`src/rtl/dts_result_drain_pkg.sv`:
```
// Shared definitions for the DTS result drain: FSM state encoding,
// default guard lengths and the row-index width helper.
package dts_result_drain_pkg;

  typedef enum logic [3:0] {
    IDLE,
    POLL,
    GUARD,
    WAIT_READY,
    HEADER,
    READ,
    CAPTURE,
    PRESENT,
    RESUME
  } drain_state_t;

  localparam int DEF_POLL_GUARD   = 3;
  localparam int DEF_RESUME_GUARD = 2;
  localparam int DEF_ROWS         = 3;

  // Width needed to index v items, never narrower than one bit.
  function automatic int clog2_min1(input int v);
    return (v > 1) ? $clog2(v) : 1;
  endfunction

  localparam int DEF_ROW_IDX_W = clog2_min1(DEF_ROWS);

endpackage

```
`src/rtl/dts_guard_timer.sv`:
```
// Loadable down-counter with a zero flag. Used to blank an input for a
// fixed number of cycles after an event; it parks at zero once expired.
module dts_guard_timer #(
  parameter int W = 2
) (
  input  logic         clk,
  input  logic         reset,
  input  logic         load,
  input  logic [W-1:0] value,
  output logic         zero
);

  logic [W-1:0] count;

  // Load takes priority; otherwise count down until zero.
  always_ff @(posedge clk) begin
    if (reset) begin
      count <= '0;
    end else if (load) begin
      count <= value;
    end else if (count != '0) begin
      count <= count - 1'b1;
    end
  end

  assign zero = (count == '0);

endmodule

```
`src/rtl/dts_result_drain.sv`:
```
// Drains one solution at a time from the DTS worker array: poll, wait for
// the result RAM, stream its rows out, then broadcast resume.
// Optional build macro DTS_DRAIN_HEADER_EN prefixes each solution with a
// header word carrying the number of solutions drained so far.
module dts_result_drain
  import dts_result_drain_pkg::*;
#(
  parameter int n            = 3,
  parameter int M            = 19,
  parameter int POLL_GUARD   = DEF_POLL_GUARD,
  parameter int RESUME_GUARD = DEF_RESUME_GUARD,
  parameter int CNT_W        = 16
) (
  input  logic                        clk,
  input  logic                        reset,
  input  logic                        run,
  input  logic                        doneAggregate,
  input  logic                        ready,
  output logic                        poll,
  output logic [clog2_min1(n)-1:0]    rowAddr,
  input  logic [M:0]                  row,
  output logic                        anotherOneBroadcast,
  output logic                        out_valid,
  input  logic                        out_ready,
  output logic [M:0]                  out_data,
  output logic                        out_last,
  output logic [CNT_W-1:0]            sol_count,
  output logic                        busy
);

  localparam int AW   = clog2_min1(n);
  localparam int MAXG = (POLL_GUARD > RESUME_GUARD) ? POLL_GUARD : RESUME_GUARD;
  localparam int GW   = clog2_min1(MAXG + 1);
  localparam logic [AW-1:0] LAST_IDX = AW'(n - 1);

  drain_state_t  state;
  logic [AW-1:0] r_idx;
  logic          poll_zero;
  logic          resume_zero;

  // Poll guard: loaded while poll is high, blanks ready until expiry.
  dts_guard_timer #(.W(GW)) u_poll_guard (
    .clk   (clk),
    .reset (reset),
    .load  (state == POLL),
    .value (GW'(POLL_GUARD)),
    .zero  (poll_zero)
  );

  // Resume guard: loaded during the resume pulse, blanks doneAggregate in IDLE.
  dts_guard_timer #(.W(GW)) u_resume_guard (
    .clk   (clk),
    .reset (reset),
    .load  (state == RESUME),
    .value (GW'(RESUME_GUARD)),
    .zero  (resume_zero)
  );

`ifdef DTS_DRAIN_HEADER_EN
  // Header word: solution count zero-extended or truncated to row width.
  logic [M:0] hdr_word;
  for (genvar gi = 0; gi < M + 1; gi++) begin : g_hdr
    if (gi < CNT_W) begin : g_cnt
      assign hdr_word[gi] = sol_count[gi];
    end else begin : g_zero
      assign hdr_word[gi] = 1'b0;
    end
  end
`endif

  // Drain sequencer with registered pulse, address and stream outputs.
  always_ff @(posedge clk) begin
    if (reset) begin
      state               <= IDLE;
      poll                <= 1'b0;
      anotherOneBroadcast <= 1'b0;
      rowAddr             <= '0;
      r_idx               <= '0;
      out_valid           <= 1'b0;
      out_data            <= '0;
      out_last            <= 1'b0;
      sol_count           <= '0;
    end else begin
      poll                <= 1'b0;
      anotherOneBroadcast <= 1'b0;
      case (state)
        IDLE: begin
          if (run && doneAggregate && resume_zero) begin
            poll  <= 1'b1;
            state <= POLL;
          end
        end
        POLL: state <= GUARD;
        GUARD: begin
          if (poll_zero) state <= WAIT_READY;
        end
        WAIT_READY: begin
          if (ready) begin
            r_idx   <= '0;
            rowAddr <= '0;
`ifdef DTS_DRAIN_HEADER_EN
            out_data  <= hdr_word;
            out_last  <= 1'b0;
            out_valid <= 1'b1;
            state     <= HEADER;
`else
            state     <= READ;
`endif
          end
        end
        HEADER: begin
          if (out_valid && out_ready) begin
            out_valid <= 1'b0;
            state     <= READ;
          end
        end
        READ: state <= CAPTURE;
        CAPTURE: begin
          // RAM output now reflects rowAddr presented during READ.
          out_data  <= row;
          out_last  <= (r_idx == LAST_IDX);
          out_valid <= 1'b1;
          state     <= PRESENT;
        end
        PRESENT: begin
          if (out_valid && out_ready) begin
            out_valid <= 1'b0;
            if (r_idx == LAST_IDX) begin
              sol_count           <= sol_count + 1'b1;
              anotherOneBroadcast <= 1'b1;
              state               <= RESUME;
            end else begin
              r_idx   <= r_idx + 1'b1;
              rowAddr <= r_idx + 1'b1;
              state   <= READ;
            end
          end
        end
        RESUME: state <= IDLE;
        default: state <= IDLE;
      endcase
    end
  end

  assign busy = (state != IDLE);

endmodule

```
`config.mk`:
```
export PLATFORM = ihp-sg13g2
export DESIGN_NAME = dts_result_drain
export DESIGN_NICKNAME = d
export VERILOG_FILES = /design/src/rtl/dts_result_drain_pkg.sv /design/src/rtl/dts_guard_timer.sv /design/src/rtl/dts_result_drain.sv
export SDC_FILE = /design/constraint.sdc
export NUM_CORES = 1
export LEC_CHECK = 0
export ABC_AREA = 1
export ABC_CLOCK_PERIOD_IN_PS = 1500
export BUFFER_PORTS_ARGS = -buffer_cell sg13g2_buf_2
export CORE_MARGIN = 20
export CORE_UTILIZATION = 47
export CTS_CLUSTER_SIZE = 7
export DETAILED_ROUTE_END_ITERATION = 7
export PLACE_DENSITY = 0.77
export SYNTH_ARGS = -nofsm -noshare
export SYNTH_HDL_FRONTEND = slang
export SYNTH_SLANG_ARGS = --single-unit
```
`constraint.sdc`:
```
create_clock -name clk -period 1.5 [get_ports clk]
set_input_delay 0 -clock clk [delete_from_list [all_inputs] [get_ports clk]]
set_output_delay 0 -clock clk [all_outputs]
set_load 0.05 [all_outputs]
```
==> impl_results.md, run 1 <==
* Worst Hold Class: input port to flop
* Clock latency on the worst-skew pair at 240 ps
* Grt total ovfl at 0
* Peak supply drop at 8.17 mV
* TritonCTS Buffers at 9
* Die area at 0.0181 mm^2
* Static leakage at 194 nW
* Total Wirelength at 8770 um
* CTS Sinks at 50
* DRT iter0 DRCs at 134
* Die width at 135 um
* Placed insts at 395
* Ys Warns at 1
* Initial Utilization at 0.493
* Clock Skew at 9.67 ps
* Max-cap violation count at 0
* Worst Setup Path Type: flop to flop
* Worst slew pin tran at 185 ps
* ANT cells at 0
* Root Buffer: buf_4
* Gp weighted congestion at 0.490
* Area occupied by multi-input gates at 0.00143 mm^2
* Max FO, Critical Path at 4
* Commonest non-fill, non-tap cell in the layout: buf_2
* Pin count of the biggest net entering global routing at 9
* Cell Area, Synth at 0.00420 mm^2
* CTS tree: built
* Max-fanout violation count at 0
* Most frequent cells in the layout: buf_2 (71), inv_1 (54), tiehi (50)
* Tap Cells at 0
* Post-layout total power at 3.16 mW
* Cell Count, Final, Fillers Out at 440
* Cells after Synth at 270
* Power per cell area at 539 mW/mm^2
* Sequential cell area at 0.00246 mm^2
* FILL cells at 442
* CP arrival at 1500 ps
* Achievable Freq at 717 MHz
* Slew HR at 0.926
* Core box area at 0.00853 mm^2
* Iteration count of the initial detailed-routing pass at 6
* Status: complete, no violations
* R2R Path End: sol_count[14]
* Fin util at 0.688
* Sequential cell area fraction in the yosys report at 0.583
* Final-stage net count at 462
* R2r setup slk at 110 ps
* Syn Area/Cell at 15.6 um^2
* CP endpoint: sol_count[14]
* Clock period minus worst slack at 1390 ps
* Vias in the first global route at 2160
* Syn-to-layout area delta at 39.7%
* DRC at 0
* Final Slew Violations at 0
* # IOs at 69
* Via count at 2227
* Worst Path Required at 1610 ps
* Clk buf depth at 2
* Total Routing Usage GR at 0.0674
* Share of layout cells above drive strength 1 at 0.225
* Period utilization at 0.930
* Vias per Instance at 5.06
* Port bufs at 68
* Nature of the critical path endpoint: flop
* Die Y at 135 um
* Initial antenna violation count at 0
* Final-report setup violation count at 0
* Synthesized flop and latch total at 50
* Reg-to-Reg Start: state[3]
* Final ANT Viol Nets at 0
* Worst reg-to-reg path cell count at 10
* Netlist cell types at 22
* First-pass GRT wire length at 13300 um
* Crit path from: state[3]
* CP Launch Type: flop
* Final Hold Fails at 0
* Post-DP HPWL at 6670 um
* Wire per inst at 19.9 um
* H-tree depth at 3
* Num rows at 24
* Worst-path clk slew at 50 ps
## power by group
| group | internal, mW | switching [mW] | total (mW) |
|---|---|---|---|
| registers | 1.97 | 0.0439 | 2.01 |
| logic | 0.211 | 0.418 | 0.629 |
| clock network | 0.233 | 0.289 | 0.522 |
## how the worst min path moves through the flow
stage | from | to | slack, ps | cells after the start
after floorplan | row[16] | out_data[16] | 140 | 2
after global placement | reset | r_idx[0] | 180 | 2
after detailed placement | reset | r_idx[0] | 180 | 2
after CTS | ready | state[3] | 50 | 5
after global routing | ready | state[3] | 50 | 5
final | ready | state[3] | 50 | 5
## synthesized netlist by cell type
| cell type | count | area (um^2) |
|---|---|---|
| dfrbpq_1 | 50 | 2450 |
| o21ai_1 | 27 | 245 |
| nor2b_1 | 4 | 36.3 |
| nor3_2 | 2 | 32.7 |
| nor2b_2 | 1 | 12.7 |
| nand2_1 | 20 | 145 |
| nor4_1 | 2 | 21.8 |
| and3_1 | 1 | 12.7 |
| and2_1 | 1 | 9.07 |
| nor2_2 | 2 | 21.8 |
| a21o_1 | 1 | 12.7 |
| nand2_2 | 2 | 21.8 |
| nand2b_1 | 1 | 9.07 |
| a21oi_1 | 33 | 299 |
| inv_4 | 1 | 10.9 |
| buf_1 | 9 | 65.3 |
| nor2_1 | 29 | 210 |
| nor3_1 | 24 | 218 |
| inv_1 | 49 | 267 |
| tiehi | 1 | 7.26 |
| nand4_1 | 3 | 32.7 |
| nand3_1 | 7 | 63.5 |
## cell families after synthesis
| group | after synthesis | synth area share |
|---|---|---|
| compound gates | 61 | 0.132 |
| buf+inv | 59 | 0.0816 |
| flops | 50 | 0.583 |
| other cells | 1 | 0.00173 |
| simple gates | 99 | 0.202 |
## flip-flops by register name, summed over array words and instances, names as in the netlist
signal,count
u_poll_guard.count,2
anotherOneBroadcast,1
out_valid,1
sol_count,16
u_resume_guard.count,2
state,4
poll,1
r_idx,2
out_data,20
out_last,1
## layer usage
metal | track usage | vias up | routed length (um)
Metal5 | 0 | - | 0
Metal4 | 0 | 0 | 359
Metal3 | 0.0865 | 67 | 3070
Metal2 | 0.198 | 958 | 5340
Metal1 | - | 1202 | -
## final cells by class
class | count | area share
Clock buffer | 9 | 0.0222
Clock inverter | 6 | 0.00556
Inverter | 50 | 0.0476
Multi-Input combinational cell | 160 | 0.243
Sequential cell | 50 | 0.419
Tie cell | 50 | 0.0618
Timing Repair Buffer | 115 | 0.201
## critical path, cell delays in order (launching register included)
cell and delay (ps):
dfrbpq_2 210, inv_4 40, nand2_2 70, nor2_2 90, nand3_1 140, nor3_2 120, nand4_1 170, nor3_2 140
buf_2 120, a21oi_1 80, nor3_2 90
## through the flow
step / setup slack, ps / setup TNS (ps) / cell area (um^2) / hold WS, ps
CTS: 55.1 / 0 / 5810 / 45.2
finish: 105 / 0 / 5870 / 53.4
floorplan: 10.6 / 0 / 4560 / 140
global route: -6.77 / -10.0 / 5870 / 49.6
global placement: 77.8 / 0 / 5250 / 178
detailed placement: -25.7 / -25.7 / 5250 / 178
## timing repair
item | CTS | global route
endpoints found under the hold margin | 24 | 0
setup buffers | 4 | 3
resized for setup | 0 | 11
pin swaps | 1 | 6
hold buffers | 23 | 0
setup endpoints to repair | 1 | 6
Power figures use the tool's default switching activity.
==> run 2, diff against run 1 <==
--- a/config.mk
+++ b/config.mk
@@ -8,11 +8,11 @@
 export ABC_AREA = 1
 export ABC_CLOCK_PERIOD_IN_PS = 1500
 export BUFFER_PORTS_ARGS = -buffer_cell sg13g2_buf_2
-export CORE_MARGIN = 20
-export CORE_UTILIZATION = 47
+export CORE_UTILIZATION = 48
 export CTS_CLUSTER_SIZE = 7
 export DETAILED_ROUTE_END_ITERATION = 7
 export PLACE_DENSITY = 0.77
 export SYNTH_ARGS = -nofsm -noshare
 export SYNTH_HDL_FRONTEND = slang
+export SYNTH_HIERARCHICAL = 1
 export SYNTH_SLANG_ARGS = --single-unit
==> run 2 against run 1 <==
Effect of this change:
- critical endpoint is now sol_count[7]
- wire length up 1.0%
- first-iteration DRC count up 4.5%
- clock skew down 6.5 ps
- count of clock-buffer cells in the layout unchanged
- utilization up 1.6 points
- critical path depth up 5
- sequential power down 5%
- sequential share of layout area down 1.7 points
- register-to-register slack worse by 50 ps
- largest power group unchanged
==> impl_results.md, run 2 <==
* DP Area at 0.00542 mm^2 (+3.4%)
* Switching power share of the total at 0.202 (-0.0351)
* Final ANT Viol Nets at 0 (unchanged)
* Fin util at 0.704 (+0.0164)
* Top area cells in the synthesized netlist: dfrbpq_1 (56%), a21oi_1 (6.4%), inv_1 (6.0%)
* Syn-to-layout area delta at 38.3%
* Clock period minus worst slack at 1450 ps (+51.6 ps)
* Num rows at 24 (unchanged)
* Clock Skew at 3.22 ps (-6.45 ps)
* Max reg flops at 20 (unchanged)
* Vias per Instance at 4.92 (-2.8%)
* Cells after Synth at 292 (+8.1%)
* Status: complete, no violations
* Seq pwr share at 0.672 (+0.036)
* CP Launch Type: flop
* Max-cap violation count at 0 (unchanged)
* Final-stage net count at 491 (+6.3%)
* Final-report setup violation count at 0 (unchanged)
* Worst reg-to-reg path cell count at 15 (+5)
* CTS Sinks at 50 (unchanged)
* Post-synth top area cell: dfrbpq_1
* Hold Worst Slack at 66.9 ps (+13.4 ps)
* Pin count of the biggest net entering global routing at 9 (unchanged)
* Hold endpoint: state[1]
* Clock latency on the worst-skew pair at 230 ps (about the same)
* Sequential cell area at 0.00246 mm^2 (-0.15%)
* Final Slew Violations at 0 (unchanged)
* CTS tree: built
* Ys Warns at 5 (+4)
* Slowest-stage cell, CP: dfrbpq_2
* Most Frequent Cell on Critical Path: buf_1
* ANT cells at 0 (unchanged)
* CP max stage delay at 200 ps (about the same)
* Area occupied by multi-input gates at 0.00155 mm^2 (+8.8%)
* Die Y at 131 um (-2.7%)
* R2r setup slk at 50 ps (-50 ps)
* Vias in the first global route at 2145 (-0.69%)
* Power per cell area at 466 mW/mm^2 (-14%)
* Peak supply drop at 6.32 mV (-23%)
* Synth top cells by count: dfrbpq_1 (50), inv_1 (49), nor2_1 (36)
* Period utilization at 0.964 (+0.0344)
* Syn Area/Cell at 15.1 um^2 (-2.9%)
* DRT iter0 DRCs at 140 (+4.5%)
* Initial antenna violation count at 0 (unchanged)
* Placed insts at 414 (+4.8%)
* Cell Count, Final, Fillers Out at 469 (+6.6%)
* Share of layout cells above drive strength 1 at 0.241 (+0.0159)
* Fin area at 0.00610 mm^2 (+4.0%)
* Post-synth top area share at 0.555 (-0.0276)
* Worst-path clk slew at 50 ps (about the same)
* Max-fanout violation count at 0 (unchanged)
* Gp weighted congestion at 0.510 (+3.9%)
* Final Hold Fails at 0 (unchanged)
* Iteration count of the initial detailed-routing pass at 4 (-2)
* First-pass GRT wire length at 13200 um (-1.2%)
* Root Buffer: buf_4
* Nature of the critical path endpoint: flop
* Achievable Freq at 691 MHz (-3.6%)
* Clk buf depth at 2 (unchanged)
* Core box area at 0.00867 mm^2 (+1.5%)
* Die area at 0.0171 mm^2 (-5.4%)
* Static leakage at 195 nW (+0.34%)
* Top flop regs: out_data: 20 flops, sol_count: 16 flops, state: 4 flops
* Post-layout total power at 2.84 mW (-10%)
* Commonest non-fill, non-tap cell in the layout: buf_2
* Most frequent cells in the layout: buf_2 (69), inv_1 (55), tiehi (53)
* Initial Utilization at 0.509 (+0.0167)
* Reg-to-Reg Start: state[3]
* Internal power at 2.27 mW (-6.1%)
* Max FO, Critical Path at 4 (unchanged)
* Worst Path Required at 1610 ps (about the same)
* Total Wirelength at 8860 um (+1.0%)
* R2R Path End: sol_count[7]
* Hold Crit Start: doneAggregate
* Cell Area, Synth at 0.00441 mm^2 (+5.0%)
* Unrepaired setup endpoints after global routing: true
* Critical Path, Cell by Cell: inv_4 -> nand2_2 -> nor2_2 -> nand2_2 -> nor2_2 -> nand2b_2 -> nor3_2 -> buf_1 -> buf_1 -> buf_1 -> buf_1 -> buf_1 -> buf_1 -> buf_1 -> nor3_1
* Via count at 2308 (+3.6%)
* Sequential cell area fraction in the yosys report at 0.555 (-0.0276)
* Grt total ovfl at 0 (unchanged)
* Hold path cells at 5 (unchanged)
* Gate power share at 0.150 (-0.049)
* Netlist cell types at 25 (+14%)
* # IOs at 69 (unchanged)
* Port bufs at 68 (unchanged)
* FILL cells at 415 (-6.1%)
* Clock power frac at 0.179 (+0.014)
* Total Routing Usage GR at 0.0689 (+0.00141)
* Die width at 131 um (-2.7%)
* Wire per inst at 18.9 um (-5.2%)
* Worst Hold Class: input port to flop
* TritonCTS Buffers at 9 (unchanged)
* H-tree depth at 3 (unchanged)
* Worst Setup Path Type: flop to flop
* Synthesized flop and latch total at 50 (unchanged)
* Worst slew pin tran at 401 ps (+216 ps)
* DRC at 0 (unchanged)
* Register bank with the most flops: out_data
* CP arrival at 1560 ps (+60 ps)
* Post-DP HPWL at 6530 um (-2.1%)
* Tap Cells at 0 (unchanged)
* Switch Pwr at 0.575 mW (-23%)
* Slew HR at 0.840 (-0.0862)
* Cell with the most instances after synthesis: dfrbpq_1
* Top_reg_cell synth: dfrbpq_1
## run 2: changes by cell type after synthesis, sizes merged, moves of 2 or more
cell   before  now
nand2      22   30
nor4        2    0
or2         0    2
inv        50   57
nor2       31   40
o21ai      27   23
nor2b       5    3
tiehi       1    3
## run 2: per-stage QoR
stage          setup TNS [ps]  setup WS (ps)
2_1_floorplan               0           97.2
5_1_grt                  -130          -54.4
4_1_cts                     0           58.2
6_report                    0           53.5
3_5_place_dp                0           83.6
3_3_place_gp                0            159
## run 2: layer usage
metal   GRT usage  part of all wire  wire length [um]  vias to the layer above
Metal5          0                 0                 0                        -
Metal1          -                 -                 -                     1260
Metal2      0.183              0.58              5130                     1004
Metal4          0             0.022               191                        0
Metal3      0.103              0.40              3540                       44
## run 2: how the worst max path moves through the flow
| stage | startpoint | endpoint | slack (ps) | depth (start not counted) |
|---|---|---|---|---|
| after floorplan | r_idx[1] | sol_count[14] | 100 | 10 |
| after global placement | state[1] | sol_count[14] | 160 | 11 |
| after detailed placement | state[1] | sol_count[13] | 80 | 10 |
| after CTS | state[1] | sol_count[13] | 60 | 10 |
| after global routing | state[3] | sol_count[7] | -50 | 15 |
| final | state[3] | sol_count[7] | 50 | 15 |
## run 2: power by group through the flow
stage / Combinational, mW / Clock (mW) / Sequential (mW)
final: 0.426 / 0.508 / 1.91
after global routing: 0.474 / 0.587 / 1.91
after CTS: 0.422 / 0.532 / 1.90
after detailed placement: 0.384 / 0 / 1.93
after global placement: 0.376 / 0 / 1.92
after floorplan: 0.258 / 0 / 1.95
## run 2: layout make-up
type / count / area share
tie cells: 54 / 0.0642
clock inverters: 6 / 0.00535
multi-input cells: 172 / 0.254
inverters: 57 / 0.0538
flip-flops and latches: 50 / 0.402
repair buffers: 121 / 0.199
clock buffers: 9 / 0.0214
## run 2: timing repair
action	CTS	global route
hold buffers	23	0
resized for setup	0	6
setup endpoints to repair	0	4
setup buffers	0	17
endpoints found under the hold margin	25	0
## run 2: logic make-up (layout without fill, tap and decap cells)
kind of cell	Yosys count	after routing	synth area share
DFF	50	50	0.555
AOI/OAI and AO/OA	57	57	0.120
other	4	54	0.00658
and+or+nand+nor	115	115	0.229
buffers and inverters	66	193	0.0892
## run 2: worst max-delay path: cells and delay by family (launching register included)
family / cells / cell delay [ps]
DFF: 1 / 200
and+or+nand+nor: 7 / 580
buffers and inverters: 8 / 540
==> run 3, diff against run 2 <==
--- a/config.mk
+++ b/config.mk
@@ -6,9 +6,9 @@
 export NUM_CORES = 1
 export LEC_CHECK = 0
 export ABC_AREA = 1
-export ABC_CLOCK_PERIOD_IN_PS = 1500
+export ABC_CLOCK_PERIOD_IN_PS = 1550
 export BUFFER_PORTS_ARGS = -buffer_cell sg13g2_buf_2
-export CORE_UTILIZATION = 48
+export CORE_UTILIZATION = 50
 export CTS_CLUSTER_SIZE = 7
 export DETAILED_ROUTE_END_ITERATION = 7
 export PLACE_DENSITY = 0.77
==> constraint.sdc (replaced) <==
create_clock -name clk -period 1.55 [get_ports clk]
set_input_delay 0 -clock clk [delete_from_list [all_inputs] [get_ports clk]]
set_output_delay 0 -clock clk [all_outputs]
set_load 0.05 [all_outputs]
==> run 3 against run 2 <==
Effect of this change:
- hold slack better by 4.6 ps
- non-clock buffer count is 4 lower
- die area is 2.9% lower
- critical path type unchanged
- critical endpoint is now sol_count[14]
==> impl_results.md, run 3 (synthesized netlist as in run 2, its figures left out) <==
* Status: complete, no violations
* Port bufs at 68 (unchanged)
* Max-fanout violation count at 0 (unchanged)
* Die area at 0.0166 mm^2 (-2.9%)
* Dpl ws at 156 ps (+72.6 ps)
* H-tree depth at 3 (unchanged)
* DRC at 0 (unchanged)
* Final ANT Viol Nets at 0 (unchanged)
* Register bank with the most flops: out_data
* Iteration count of the initial detailed-routing pass at 4 (unchanged)
* Switching power share of the total at 0.210 (+0.00790)
* Syn-to-layout area delta at 37.7%
* Pin count of the biggest net entering global routing at 9 (unchanged)
* Static leakage at 184 nW (-5.9%)
* Die Y at 129 um (-1.5%)
* Num rows at 24 (unchanged)
* Placed insts at 414 (unchanged)
* Final worst slack at 150 ps (+96.5 ps)
* Most frequent cells in the layout: buf_2 (68), inv_1 (55), tiehi (53)
* Worst slew pin tran at 355 ps (-46.0 ps)
* Share of layout cells above drive strength 1 at 0.241 (about the same)
* Via count at 2256 (-2.3%)
* Worst Hold Class: input port to flop
* Hold Crit Start: doneAggregate
* Seq pwr share at 0.664 (-0.008)
* Worst-path clk slew at 50 ps (about the same)
* Gate power share at 0.151 (about the same)
* Gp weighted congestion at 0.486 (-4.5%)
* Clock latency on the worst-skew pair at 230 ps (about the same)
* Cell Count, Final, Fillers Out at 465 (-0.85%)
* Total Wirelength at 8810 um (-0.56%)
* Worst reg-to-reg path cell count at 12 (-3)
* Root Buffer: buf_4
* Post-DP HPWL at 6520 um (about the same)
* Total Routing Usage GR at 0.0736 (+0.00471)
* Initial antenna violation count at 0 (unchanged)
* Peak supply drop at 6.99 mV (+11%)
* Clk buf depth at 2 (unchanged)
* Max FO, Critical Path at 4 (unchanged)
* Vias per Instance at 4.85 (-1.4%)
* CP Launch Type: flop
* Final Slew Violations at 0 (unchanged)
* CTS Sinks at 50 (unchanged)
* Worst Path Required at 1670 ps (+60 ps)
* Reg-to-Reg Start: state[3]
* Internal power at 2.19 mW (-3.4%)
* TritonCTS Buffers at 9 (unchanged)
* Power per cell area at 457 mW/mm^2 (-1.9%)
* Metal3 wire len at 3390 um (-4.3%)
* Final-stage net count at 487 (-0.81%)
* First-pass GRT wire length at 13600 um (+3.0%)
* Hold endpoint: state[1]
* R2r setup slk at 150 ps (+100 ps)
* Nature of the critical path endpoint: flop
* Final Hold Fails at 0 (unchanged)
* R2R Path End: sol_count[14]
* Slew HR at 0.858 (+0.0183)
* CTS tree: built
* CP arrival at 1520 ps (-40 ps)
* Max-cap violation count at 0 (unchanged)
* Commonest non-fill, non-tap cell in the layout: buf_2
* Final-report setup violation count at 0 (unchanged)
* # IOs at 69 (unchanged)
* Die width at 129 um (-1.5%)
* ANT cells at 0 (unchanged)
* Wire length on Metal4 at 253 um (+32%)
* Grt total ovfl at 0 (unchanged)
* DRT iter0 DRCs at 106 (-24%)
* Clock power frac at 0.184 (+0.005)
* Clock period minus worst slack at 1400 ps (-46.5 ps)
* Initial Utilization at 0.520 (+0.0104)
* Vias in the first global route at 2247 (+4.8%)
* Period utilization at 0.903 (-0.0611)
* Switch Pwr at 0.583 mW (+1.4%)
* Hold path cells at 5 (unchanged)
* Clock Skew at 3.96 ps (+0.740 ps)
* Achievable Freq at 714 MHz (+3.3%)
* Wire per inst at 18.9 um (+0.29%)
* Worst Setup Path Type: flop to flop
* Tap Cells at 0 (unchanged)
* Top flop regs: out_data: 20 flops, sol_count: 16 flops, state: 4 flops
* Max reg flops at 20 (unchanged)
* Core box area at 0.00849 mm^2 (-2.0%)
* Metal2 Wirelength at 5170 um (+0.78%)
run 3: layout make-up:
class                           instances  area (um^2)
Clock buffer                            9          131
Timing Repair Buffer                  117         1190
Clock inverter                          6         32.7
Tie cell                               54          392
Fill cell                             414         2420
Inverter                               57          328
Multi-Input combinational cell        172         1550
Sequential cell                        50         2450
run 3: what timing repair did:
action,CTS,global route
setup buffers,0,13
resized for setup,0,5
endpoints found under the setup margin,0,3
hold endpoints to repair,22,0
hold buffers,23,0
run 3: power groups by stage:
stage                     clock network [mW]  logic [mW]  registers, mW
after floorplan                            0       0.250           1.88
after global placement                     0       0.365           1.86
after detailed placement                   0       0.371           1.86
after CTS                              0.531       0.409           1.84
after global routing                   0.583       0.463           1.84
final                                  0.512       0.420           1.84
run 3: how the worst max path moves through the flow:
stage	from	endpoint	depth (start not counted)
2_1_floorplan	r_idx[1]	sol_count[14]	10
3_3_place_gp	state[1]	sol_count[6]	11
3_5_place_dp	state[1]	sol_count[6]	11
4_1_cts	state[1]	sol_count[6]	11
5_1_grt	state[3]	sol_count[14]	12
6_report	state[3]	sol_count[14]	12
run 3: stage by stage:
step | hold WS [ps] | cell area, um^2 | utilization | power, mW | setup TNS [ps]
after floorplan | 106 | 4780 | - | 2.13 | 0
after global placement | 180 | 5430 | 0.639 | 2.23 | 0
after detailed placement | 190 | 5430 | 0.639 | 2.24 | 0
after CTS | 61.7 | 5970 | 0.703 | 2.78 | 0
after global routing | 85.0 | 6070 | 0.715 | 2.89 | -11.4
final | 71.5 | 6070 | 0.715 | 2.77 | 0
run 3: per-layer routing:
layer	GRT usage	vias to the layer above	share of wire
Metal1	-	1255	-
Metal3	0.103	43	0.38
Metal2	0.204	958	0.59
Metal5	0	-	0
Metal4	0	0	0.029
run 3: worst max-delay path: stages, from the launching register on:
cell and delay (ps):
dfrbpq_2 210, inv_4 40, nand2_2 50, nor2_2 90, nand2_2 70, nor2_2 90
nand2b_2 100, nor3_2 150, nand4_1 170, nor3_2 150, nand3_1 90, nand2_1 50
nor2_1 40
